--- config.mk ---
export PLATFORM = asap7
export DESIGN_NAME = mem_stage
export DESIGN_NICKNAME = d
export VERILOG_FILES = /design/src/rtl/mem_stage.sv
export SDC_FILE = /design/constraint.sdc
export NUM_CORES = 1
export LEC_CHECK = 0
export BUFFER_PORTS_ARGS = -buffer_cell BUFx4_ASAP7_75t_R
export CAP_MARGIN = 40
export CORE_ASPECT_RATIO = 0.5
export CORE_UTILIZATION = 57
export CORNER = TC
export CTS_CLUSTER_DIAMETER = 20
export DETAILED_ROUTE_END_ITERATION = 16
export PLACE_DENSITY = 0.94
export SYNTH_ARGS = -nofsm -noshare
export SYNTH_HDL_FRONTEND = slang
export SYNTH_SLANG_ARGS = --single-unit
--- constraint.sdc ---
# times in ps, capacitances in fF
create_clock -name clk_i -period 1160 [get_ports clk_i]
set_input_delay 58 -clock clk_i [delete_from_list [all_inputs] [get_ports clk_i]]
set_output_delay 58 -clock clk_i [all_outputs]
set_load 10 [all_outputs]
--- src/rtl/mem_stage.sv ---
// MEM pipeline stage: performs loads/stores over a req/ack data-memory bus and drives MEM/WB fields.
// Optional MEM_ALIGN_CHECK_EN: misaligned accesses are dropped with a one-cycle misalign_o strobe.
module mem_stage #(
    parameter int unsigned TIMEOUT_CYC = 16
) (
    input  logic        clk_i,
    input  logic        rst_i,
    input  logic [1:0]  WB_i,
    input  logic [1:0]  M_i,
    input  logic [31:0] ALU_output_i,
    input  logic [31:0] fw2_i,
    input  logic [4:0]  reg_dst_i,
    output logic        stall_o,
    output logic        dmem_req_o,
    output logic        dmem_we_o,
    output logic [31:0] dmem_addr_o,
    output logic [31:0] dmem_wdata_o,
    input  logic [31:0] dmem_rdata_i,
    input  logic        dmem_ack_i,
    output logic [1:0]  WB_o,
    output logic [31:0] mem_data_o,
    output logic [31:0] ALU_output_o,
    output logic [4:0]  reg_dst_o,
    output logic        bus_err_o,
    output logic        misalign_o
);
    localparam int unsigned CNT_W = 8;
    localparam logic [CNT_W-1:0] CNT_LAST = CNT_W'(TIMEOUT_CYC - 1);

    typedef enum logic {IDLE, BUSY} state_t;

    state_t           state, state_nxt;
    logic [CNT_W-1:0] cnt, cnt_nxt;
    logic [1:0]       hold_wb, hold_wb_nxt;
    logic [4:0]       hold_rd, hold_rd_nxt;
    logic             req_nxt, we_nxt, bus_err_nxt, misalign_nxt;
    logic [31:0]      addr_nxt, wdata_nxt, mem_data_nxt, alu_nxt;
    logic [1:0]       wb_nxt;
    logic [4:0]       rd_nxt;
    logic             access, misaligned;

    assign access = |M_i;

`ifdef MEM_ALIGN_CHECK_EN
    assign misaligned = access && (ALU_output_i[1:0] != 2'b00);
`else
    assign misaligned = 1'b0;
`endif

    // State and all output/holding registers
    always_ff @(posedge clk_i or posedge rst_i) begin
        if (rst_i) begin
            state        <= IDLE;
            cnt          <= '0;
            hold_wb      <= '0;
            hold_rd      <= '0;
            dmem_req_o   <= 1'b0;
            dmem_we_o    <= 1'b0;
            dmem_addr_o  <= '0;
            dmem_wdata_o <= '0;
            WB_o         <= '0;
            mem_data_o   <= '0;
            ALU_output_o <= '0;
            reg_dst_o    <= '0;
            bus_err_o    <= 1'b0;
            misalign_o   <= 1'b0;
        end else begin
            state        <= state_nxt;
            cnt          <= cnt_nxt;
            hold_wb      <= hold_wb_nxt;
            hold_rd      <= hold_rd_nxt;
            dmem_req_o   <= req_nxt;
            dmem_we_o    <= we_nxt;
            dmem_addr_o  <= addr_nxt;
            dmem_wdata_o <= wdata_nxt;
            WB_o         <= wb_nxt;
            mem_data_o   <= mem_data_nxt;
            ALU_output_o <= alu_nxt;
            reg_dst_o    <= rd_nxt;
            bus_err_o    <= bus_err_nxt;
            misalign_o   <= misalign_nxt;
        end
    end

    // Next-state and stall; bus address/data registers double as the in-flight holding copy
    always_comb begin
        state_nxt    = state;
        cnt_nxt      = cnt;
        hold_wb_nxt  = hold_wb;
        hold_rd_nxt  = hold_rd;
        req_nxt      = dmem_req_o;
        we_nxt       = dmem_we_o;
        addr_nxt     = dmem_addr_o;
        wdata_nxt    = dmem_wdata_o;
        wb_nxt       = WB_o;
        mem_data_nxt = mem_data_o;
        alu_nxt      = ALU_output_o;
        rd_nxt       = reg_dst_o;
        bus_err_nxt  = bus_err_o;
        misalign_nxt = 1'b0;
        stall_o      = 1'b0;

        case (state)
            IDLE: begin
                if (misaligned) begin
                    wb_nxt       = 2'b00;
                    alu_nxt      = ALU_output_i;
                    rd_nxt       = reg_dst_i;
                    misalign_nxt = 1'b1;
                end else if (access) begin
                    stall_o     = 1'b1;
                    addr_nxt    = ALU_output_i;
                    wdata_nxt   = fw2_i;
                    we_nxt      = M_i[0];
                    hold_wb_nxt = WB_i;
                    hold_rd_nxt = reg_dst_i;
                    req_nxt     = 1'b1;
                    cnt_nxt     = '0;
                    wb_nxt      = 2'b00;
                    state_nxt   = BUSY;
                end else begin
                    wb_nxt  = WB_i;
                    alu_nxt = ALU_output_i;
                    rd_nxt  = reg_dst_i;
                end
            end
            BUSY: begin
                if (dmem_ack_i) begin
                    wb_nxt    = hold_wb;
                    alu_nxt   = dmem_addr_o;
                    rd_nxt    = hold_rd;
                    req_nxt   = 1'b0;
                    state_nxt = IDLE;
                    if (!dmem_we_o) begin
                        mem_data_nxt = dmem_rdata_i;
                    end
                end else if (cnt == CNT_LAST) begin
                    // Abort: release the pipeline, suppress write-back, flag the error
                    bus_err_nxt = 1'b1;
                    wb_nxt      = 2'b00;
                    req_nxt     = 1'b0;
                    state_nxt   = IDLE;
                end else begin
                    stall_o = 1'b1;
                    wb_nxt  = 2'b00;
                    cnt_nxt = cnt + CNT_W'(1);
                end
            end
            default: state_nxt = IDLE;
        endcase
    end

endmodule

==> metrics.md, run 1 <==
| Metric | Value |
|---|---|
| Worst-path maximum fanout | 150 |
| Status | finished, violations left |
| Dpl hpwl | 1690 um |
| Post-CTS Setup Bufs | 0 |
| Overflow after GRT | 0 |
| Worst-path clk slew | around 18 ps |
| Initial Util | 58.6% |
| Die height | 11.7 um |
| Worst relative slew slack | -2.01% |
| Ratio of cells with drive above 1 in the final layout | around two fifths |
| Min-delay worst type | primary input to flip-flop |
| Post-synth cell types | 30 |
| RR Startpoint | state |
| Antenna fix cells | 0 |
| F_max | 1920 MHz |
| Placer Congestion | 0.590 |
| Area Overhead vs Synth | 36.7% |
| Reg2reg path depth | 5 |
| LEAKAGE | 107 nW |
| RSZ-0062 raised after global routing | no |
| Final Skew | 6.21 ps |
| Power per cell area | about 6900 nW/um2 |
| Failing checks | max-slew violations |
| Hold Path Depth | 2 |
| Final Hold Fails | 0 |
| Die area | between 200 and 300 um2 |
| Final setup viols | 0 |
| Post-DRT Antenna Nets | 0 |
| Final-layout fill cell count | 812 |
| CP Buf/Inv Count | 3 |
| Sequential fraction of the synthesis area | between 50% and 60% |
| Worst vdd rail ir drop | 2.15 mV |
| Startpoint types | flip-flop |
| Remaining DRCs | 0 |
| Worst Hold Launch | ALU_output_i[5] |
| End of the worst hold path | dmem_addr_o[5] |
| Global-route wire length before repair | 3630 um |
| Vias in the first global route | ~7500 |
| Syn Std Cell Area | 107 um2 |
| Sink Count | 154 |
| CP delay by family, top | flip-flops |
| Fin Setup TNS | 0 ps |
| Total number of vias | between 8000 and 9000 |
| Die width | ~21 um |
| Critical path's slowest cell | DFFASRHQNx1 |
| Top FF cell, synth | DFFASRHQNx1 |
| Reg2reg end | ALU_output_o[10] |
| # resized after CTS | 0 |
| Largest net degree at the start of global routing | approximately 150 |
| Drt pass-1 iters | 4 |
| Yosys warnings | 1 |
| Max Cap Violations | 0 |
| Nets@finish | about 1300 |
| Rows | 35 |
| Final core utilization | between 80 and 90% |
| Crit-path max cell delay | 116 ps |
| Final period util | between 40% and 50% |
| Worst path cell trace | OAI21x1 -> BUFx10 -> AND2x4 -> INVx4 -> BUFx4 |
| CTS Root Buffer Type | BUFx4 |
| Cts bufs inserted | 17 |
| CTS tree | done |
| Mean Syn Cell Area | roughly 0.14 um2 |
| Ports | approximately 250 |
| Slew Limit Fails | 22 |
| Synthesized flop and latch total | 154 |
| Final wirelength | between 2000 and 2500 um |
| Drt wl/cell | ~1.9 um |
| Worst-Margin Slew | around 330 ps |
| Initial DRC Count | a little under 200 |
| Period minus WS final | 522 ps |
| Vias per inst | between 6 and 7 |
| Async SR Flop Fraction | 100% |
| CTS max path bufs | 2 |
| CP required | 1102 ps |
| Critical path arrival | 464 ps |
| R2R Setup Slk | between 700 and 800 ps |
| Hold buffers post-CTS | 1 |
| Gr usage total | 11.2% |
| CTS H-tree lvls | 4 |
| CP Capture Type | primary output |
| Type of the worst setup path | flip-flop to primary output |
| Post-synthesis instance total | 748 |
| Core ar. | between 150 and 200 um2 |
| Skew-Pair Late Insertion Delay | 84 ps |
| IO buf count | between 200 and 250 |
-- report_power, final --
part           switching, mW  internal, mW  total [mW]
logic                  0.350         0.209       0.559
clock network         0.0605        0.0840       0.144
registers             0.0580         0.249       0.307
total                  0.468         0.542        1.01
-- worst reg2reg max path: cells and delay by family (launching register included) --
kind / cells / stage delay, ps
AOI/OAI and AO/OA: 2 / 46
buffers and inverters: 2 / 173
DFF: 1 / 116
and+or+nand+nor: 1 / 62
-- per-stage QoR --
| step | instances | hold slack (ps) | setup slack (ps) | power [mW] | cell area (um2) |
|---|---|---|---|---|---|
| 2_1_floorplan | 901 | 53.6 | 684 | 0.726 | 114 |
| 3_3_place_gp | 1180 | 56.0 | 775 | 0.855 | 138 |
| 3_5_place_dp | 1182 | 56.2 | 768 | 0.865 | 139 |
| 4_1_cts | 1215 | 1.81 | 684 | 1.01 | 144 |
| 5_1_grt | 1243 | 0.0970 | 638 | 1.04 | 146 |
| 6_report | 1243 | 4.06 | 638 | 1.01 | 146 |
-- layer usage --
layer | share of wire (%) | up-vias | routed length, um | global-route usage (%)
M1 | - | 2963 | - | -
M2 | 32 | 4235 | 737 | 24.1
M3 | 49 | 671 | 1130 | 22.4
M4 | 13 | 160 | 302 | 4.19
M5 | 6.3 | 0 | 147 | 4.53
M6 | 0 | 0 | 0 | 0
M7 | 0 | - | 0 | 0
-- synth_stat cells (2+ instances only) --
cell type / number / area, um2
INVx1: 145 / 6.34
DFFASRHQNx1: 154 / 58.4
AO21x1: 39 / 3.41
AO32x1: 4 / 0.467
AND2x2: 2 / 0.175
BUFx2: 30 / 2.19
OAI21x1: 7 / 0.816
OR5x1: 2 / 0.233
OR3x1: 4 / 0.350
OR2x2: 2 / 0.175
AO221x1: 2 / 0.292
OA21x2: 142 / 14.5
BUFx3: 7 / 0.612
BUFx6f: 5 / 0.729
NOR2x1: 44 / 3.85
NAND2x1: 144 / 12.6
NOR3x1: 2 / 0.321
-- placed cells by master (no fill, tap or decap), drive strengths merged, types with 3 or more instances in the layout --
cell	synthesis	routed
OAI21	7	7
AO21	39	39
OA21	142	142
NOR3	3	3
TIEHI	1	154
DFFASRHQN	154	154
AO221	3	3
AND2	3	3
AO32	4	4
OR3	4	4
INV	147	155
NAND2	144	144
BUF	42	306
NOR2	44	44
-- sequential cells by signal, summed over array words and instances, names as in the netlist --
| name | flops |
|---|---|
| ALU_output_o | 32 |
| WB_o | 2 |
| bus_err_o | 1 |
| cnt | 8 |
| dmem_addr_o | 32 |
| dmem_req_o | 1 |
| dmem_wdata_o | 32 |
| dmem_we_o | 1 |
| hold_rd | 5 |
| hold_wb | 2 |
| mem_data_o | 32 |
| reg_dst_o | 5 |
| state | 1 |
-- layout make-up --
| class | count | area (um2) | share of cell area [%] |
|---|---|---|---|
| tie cells | 155 | 6.78 | 4.63 |
| well taps | 70 | 2.04 | 1.39 |
| flip-flops and latches | 154 | 58.4 | 39.9 |
| inverters | 147 | 6.53 | 4.46 |
| multi-input cells | 403 | 38.6 | 26.4 |
| clock inverters | 8 | 0.656 | 0.448 |
| repair buffers | 282 | 28.8 | 19.7 |
| clock buffers | 24 | 4.61 | 3.15 |
-- how the worst max path moves through the flow --
| stage | from | end | slack, ps | cells past startpoint |
|---|---|---|---|---|
| 6_report | state | stall_o | 638 | 5 |
| 5_1_grt | state | stall_o | 638 | 5 |
| 4_1_cts | state | stall_o | 684 | 5 |
| 3_5_place_dp | state | ALU_output_o[6] | 768 | 5 |
| 3_3_place_gp | state | ALU_output_o[17] | 775 | 5 |
| 2_1_floorplan | rst_i | ALU_output_o[0] | 684 | 1 |
-- cell families after synthesis --
| kind of cell | share of synthesized area (%) |
|---|---|
| AO/OA/AOI/OAI | 18.8 |
| buffers and inverters | 9.35 |
| flip-flops | 54.5 |
| other | 0.0817 |
| AND/OR/NAND/NOR | 17.3 |
No activity file was read; power rests on OpenSTA's default activity.
==> run 2, diff against run 1 <==
--- a/config.mk
+++ b/config.mk
@@ -8,11 +8,11 @@
 export BUFFER_PORTS_ARGS = -buffer_cell BUFx4_ASAP7_75t_R
 export CAP_MARGIN = 40
 export CORE_ASPECT_RATIO = 0.5
-export CORE_UTILIZATION = 57
+export CORE_UTILIZATION = 48
 export CORNER = TC
 export CTS_CLUSTER_DIAMETER = 20
 export DETAILED_ROUTE_END_ITERATION = 16
-export PLACE_DENSITY = 0.94
+export PLACE_DENSITY = 0.85
 export SYNTH_ARGS = -nofsm -noshare
 export SYNTH_HDL_FRONTEND = slang
 export SYNTH_SLANG_ARGS = --single-unit
==> constraint.sdc (replaced) <==
# times in ps, capacitances in fF
create_clock -name clk_i -period 440 [get_ports clk_i]
set_input_delay 22 -clock clk_i [delete_from_list [all_inputs] [get_ports clk_i]]
set_output_delay 22 -clock clk_i [all_outputs]
set_load 10 [all_outputs]
==> run 2 against run 1 <==
Net effect: the run ends with negative hold slack unresolved; non-clock buffer count grew 284; power rose to 2.7 times the previous value; hold slack worse by 11 ps; clock power rose to 2.8 times the previous value; critical path depth is the same; sequential power rose to 2.7 times the previous value; die area up 16%; combinational power rose to 2.8 times the previous value; utilization down 2.8 points; cell area is 14% higher; clock-buffer cell count is 5 higher; via count is 20% higher.
==> metrics.md, run 2 (same netlist as run 1, synthesis figures left out) <==
| Metric | Value |
|---|---|
| Rows | 38 |
| CTS Root Buffer Type | BUFx4 |
| Hold WS | -6.77 ps |
| CTS tree | done |
| RSZ-0062 raised after global routing | no |
| Worst relative slew slack | between 10% and 20% |
| Initial Util | ~50% |
| Die height | approximately 13 um |
| Sink Count | ~150 |
| Footprint of the multi-input gates | 38.6 um2 |
| Reg2reg path depth | 5 |
| Ratio of cells with drive above 1 in the final layout | just over 50% |
| Worst-path maximum fanout | 14 |
| Hold buffers post-CTS | around 250 |
| M4 WL post-DR | between 300 and 400 um |
| Post-CTS Setup Bufs | 0 |
| Routed length on M3 | between 1500 and 2000 um |
| Die width | about 23 um |
| Slew Limit Fails | 0 |
| IO buf count | between 200 and 250 |
| Vias per inst | about 6.3 |
| Die area | slightly below 300 um2 |
| F_max | approximately 2500 MHz |
| Min-delay worst type | primary input to async pin |
| Nets@finish | roughly 1600 |
| Initial DRC Count | between 200 and 250 |
| Final period util | 90.3% |
| Power per cell area | roughly 17000 nW/um2 |
| Worst-path clk slew | between 15 and 20 ps |
| Type of the worst setup path | flip-flop to primary output |
| Failing checks | negative hold slack |
| Vias in the first global route | roughly 9000 |
| Overflow after GRT | 0 |
| Placer Congestion | roughly 0.55 |
| CP Capture Type | primary output |
| Final setup viols | 0 |
| Remaining DRCs | 0 |
| Global-route wire length before repair | 4400 um |
| LEAKAGE | about 130 nW |
| Max Cap Violations | 0 |
| Register Area | ~58 um2 |
| CTS H-tree lvls | 4 |
| RR Startpoint | state |
| # resized after CTS | 0 |
| Final Hold Fails | 3 |
| Core ar. | between 200 and 250 um2 |
| Total number of vias | roughly 9600 |
| Worst-Margin Slew | between 200 and 300 ps |
| Final wirelength | 2990 um |
| Final Worst Setup Slack | between 40 and 50 ps |
| Dpl hpwl | approximately 1700 um |
| Area Overhead vs Synth | 56.0% |
| Skew-Pair Late Insertion Delay | between 80 and 90 ps |
| CTS max path bufs | 2 |
| Post-DRT Antenna Nets | 0 |
| Final-layout fill cell count | 875 |
| Post-place setup slack | 101 ps |
| Drt pass-1 iters | 4 |
| Most common library cell in the layout ignoring fill and taps | BUFx2 |
| Worst vdd rail ir drop | about 11 mV |
| Startpoint types | flip-flop |
| Critical path arrival | 375 ps |
| WL M2 | ~880 um |
| Status | finished, violations left |
| Reg2reg end | ALU_output_o[8] |
| Antenna fix cells | 0 |
| Commonest non-fill, non-tap cells in the layout | BUFx2 (310), BUFx4 (247), DFFASRHQNx1 (154), TIEHIx1 (154) |
| Fin Setup TNS | 0 ps |
| Highest routing layer actually used | M5 |
| Drt wl/cell | around 1.9 um |
| CP required | 418 ps |
| Largest net degree at the start of global routing | around 80 |
| Ports | around 250 |
| Final Skew | approximately 5.1 ps |
| Cts bufs inserted | 17 |
| Period minus WS final | slightly below 400 ps |
| R2R Setup Slk | approximately 90 ps |
| Gr usage total | between 10% and 20% |
## run 2: area by class of cell
| type | count | share of cell area (%) |
|---|---|---|
| inverter | 147 | 3.91 |
| timing repair buffer | 566 | 29.3 |
| sequential | 154 | 34.9 |
| clock inverter | 3 | 0.140 |
| multi-input combinational | 403 | 23.1 |
| clock buffer | 29 | 3.16 |
| tie | 155 | 4.06 |
| tap | 76 | 1.33 |
## run 2: report_power, final
part / switching [mW] / internal [mW]
clock network: 0.157 / 0.243
registers: 0.158 / 0.656
logic: 0.958 / 0.599
## run 2: through the flow
stage,area (um2),utilization (%),total power [mW],cells
after floorplan,114,-,1.91,901
after global placement,139,64.4,2.26,1194
after detailed placement,139,64.4,2.28,1194
after CTS,163,75.3,2.74,1473
after global routing,167,77.3,2.84,1533
final,167,77.3,2.77,1533
## run 2: how the worst max path moves through the flow
stage / cells after the start / end / slack, ps / start
2_1_floorplan: 6 / mem_data_o[10] / 181 / dmem_we_o
3_3_place_gp: 5 / ALU_output_o[4] / 113 / state
3_5_place_dp: 5 / ALU_output_o[6] / 101 / state
4_1_cts: 5 / stall_o / 41 / state
5_1_grt: 5 / stall_o / 26 / state
6_report: 5 / stall_o / 43 / state
## run 2: worst max-delay path, cell delays in order, from the launching register on
cell         delay, ps
DFFASRHQNx1        115
OR2x2               51
AO31x2              43
AND2x4              30
INVx4               11
BUFx4               37
## run 2: layer usage
metal | vias up | GRT usage (%)
M1 | 3531 | -
M2 | 5106 | 23.3
M3 | 766 | 25.4
M4 | 200 | 3.70
M5 | 0 | 4.40
M6 | 0 | 0
M7 | - | 0
==> run 3, diff against run 2 <==
--- a/config.mk
+++ b/config.mk
@@ -13,6 +13,7 @@
 export CTS_CLUSTER_DIAMETER = 20
 export DETAILED_ROUTE_END_ITERATION = 16
 export PLACE_DENSITY = 0.85
+export REMOVE_ABC_BUFFERS = 1
 export SYNTH_ARGS = -nofsm -noshare
 export SYNTH_HDL_FRONTEND = slang
 export SYNTH_SLANG_ARGS = --single-unit
==> run 3 against run 2 <==
Net effect: the flow now finishes without violations; fmax grew 6.2%; critical path type unchanged; critical path depth grew 1; non-clock buffer count shrank 28; global-route usage shrank 0.33 points; critical endpoint unchanged.
==> metrics.md, run 3 (same netlist as run 1, synthesis figures left out) <==
| Metric | Value |
|---|---|
| Most common library cell in the layout ignoring fill and taps | BUFx2 |
| R2R Setup Slk | around 100 ps |
| Initial DRC Count | 234 |
| Overflow after GRT | 0 |
| Area Overhead vs Synth | 53.0% |
| Critical path's slowest cell | DFFASRHQNx1 |
| Remaining DRCs | 0 |
| Die height | roughly 13 um |
| Final-layout fill cell count | ~900 |
| CP Capture Type | primary output |
| Final Worst Setup Slack | roughly 66 ps |
| Pint | approximately 1.4 mW |
| CP required | roughly 420 ps |
| Total number of vias | approximately 9400 |
| LEAKAGE | roughly 120 nW |
| Sink Count | about 150 |
| CTS max path bufs | 2 |
| Skew-Pair Late Insertion Delay | 84 ps |
| Post-place setup slack | 89.6 ps |
| Crit. Startpoint | state |
| Sw power | roughly 1.3 mW |
| Die width | 23.1 um |
| Worst-Margin Slew | 320 ps |
| Startpoint types | flip-flop |
| Worst relative slew slack | 0.130% |
| Slew Limit Fails | 0 |
| Die area | approximately 290 um2 |
| Final Hold Fails | 0 |
| Largest net degree at the start of global routing | about 100 |
| Final core utilization | between 70% and 80% |
| Vias in the first global route | slightly below 9000 |
| IO buf count | around 250 |
| Antenna fix cells | 0 |
| RR Startpoint | state |
| Post-Place Cell Area | around 140 um2 |
| Net Sw Frac | a little under half |
| # resized after CTS | 0 |
| Type of the worst setup path | flip-flop to primary output |
| Tot Pwr | 2.69 mW |
| CP delay by family, top | buffers and inverters |
| Worst-path maximum fanout | 13 |
| Flop pwr share | a little under a third |
| Min-delay worst type | primary input to flip-flop |
| Nets@finish | approximately 1500 |
| Final period util | about 85% |
| Gr usage total | roughly 11% |
| Rows | 38 |
| Vias per inst | around 6.2 |
| CTS Root Buffer Type | BUFx4 |
| Drt wl/cell | ~1.9 um |
| Final Skew | just over 5 ps |
| CTS tree | done |
| Initial Util | 49.6% |
| Final setup viols | 0 |
| CP endpoint | stall_o |
| Final wirelength | between 2000 and 3000 um |
| Power per cell area | ~16000 nW/um2 |
| Core ar. | about 220 um2 |
| Ratio of cells with drive above 1 in the final layout | 50.4% |
| Max Cap Violations | 0 |
| Cts bufs inserted | 17 |
| Gate power share | a little under three fifths |
| CTS H-tree lvls | 4 |
| Drt pass-1 iters | 6 |
| Critical path arrival | ~350 ps |
| CP Buf/Inv Count | 3 |
| Crit-path max cell delay | 65 ps |
| Final instance area | approximately 160 um2 |
| Global-route wire length before repair | 4290 um |
| F_max | between 2000 and 3000 MHz |
| Levels on crit path | 6 |
| Reg2reg end | dmem_wdata_o[28] |
| Reg2reg path depth | 5 |
| Worst path cell trace | BUFx3 -> OR2x2 -> AO31x2 -> AND2x4 -> INVx4 -> BUFx4 |
| Status | finished, final reports clean |
| Worst-path clk slew | about 15 ps |
| Clock power frac | about an eighth |
| Hold Path Depth | 4 |
| RSZ-0062 raised after global routing | no |
| Placer Congestion | roughly 0.55 |
| Ports | 248 |
| Worst vdd rail ir drop | ~8.3 mV |
| Post-DRT Antenna Nets | 0 |
| Period minus WS final | 374 ps |
| Dpl hpwl | approximately 1700 um |
| Commonest non-fill, non-tap cells in the layout | BUFx2 (286), BUFx4 (247), DFFASRHQNx1 (154), TIEHIx1 (154) |
==> run 3: cell types whose count changed in the layout (fill, tap and decap cells not counted) <==
cell    previous run  this run
BUFx10            20        18
BUFx2            310       286
BUFx3              6         5
BUFx6f             7         5
BUFx8              5         2
INVx4              3         2
==> run 3: per-layer routing <==
metal | wire, um | GRT usage [%]
M7 | 0 | 0
M4 | 260 | 3.59
M6 | 0 | 0
M5 | 162 | 4.28
M2 | 874 | 21.7
M3 | 1600 | 25.4
==> run 3: layout make-up <==
class / count / area, um2 / area share, %
flip-flops and latches: 154 / 58.4 / 35.6
repair buffers: 538 / 46.8 / 28.6
well taps: 76 / 2.22 / 1.35
multi-input cells: 403 / 38.6 / 23.6
clock buffers: 25 / 4.42 / 2.70
inverters: 147 / 6.53 / 3.98
clock inverters: 2 / 0.146 / 0.0889
tie cells: 155 / 6.78 / 4.14
==> run 3: worst min path at each step <==
stage / startpoint / end / slack [ps]
3_5_place_dp: bus_err_o / bus_err_o / 56
2_1_floorplan: dmem_ack_i / WB_o[0] / 29
3_3_place_gp: bus_err_o / bus_err_o / 56
5_1_grt: dmem_rdata_i[7] / mem_data_o[7] / 0.03
4_1_cts: fw2_i[10] / dmem_wdata_o[10] / 0.03
6_report: dmem_rdata_i[7] / mem_data_o[7] / 5
==> run 3: power by group through the flow <==
stage / Combinational [mW] / Clock [mW] / Sequential (mW)
floorplan: 1.11 / 0 / 0.799
global placement: 1.45 / 0 / 0.813
detailed placement: 1.46 / 0 / 0.815
CTS: 1.50 / 0.352 / 0.806
global route: 1.57 / 0.368 / 0.820
finish: 1.53 / 0.352 / 0.810
==> run 3: worst register-to-register path, stage by stage (launching register included) <==
cell and delay, ps:
DFFASRHQNx1 65, OAI21x1 23, BUFx6f 38, NAND2x1 145, OA21x2 31, BUFx2 20
==> run 3: repair_timing <==
item	CTS	global route
setup buffers	1	0
hold buffers	222	60
setup endpoints to repair	1	0
hold endpoints to repair	212	63
==> run 3: stage by stage <==
stage,std cells,TNS [ps],hold WS (ps)
finish,1500,0,4.87
global route,1500,0,0.0288
CTS,1440,0,0.0319
detailed placement,1190,0,56.1
global placement,1190,0,55.7
floorplan,859,-27254,28.6
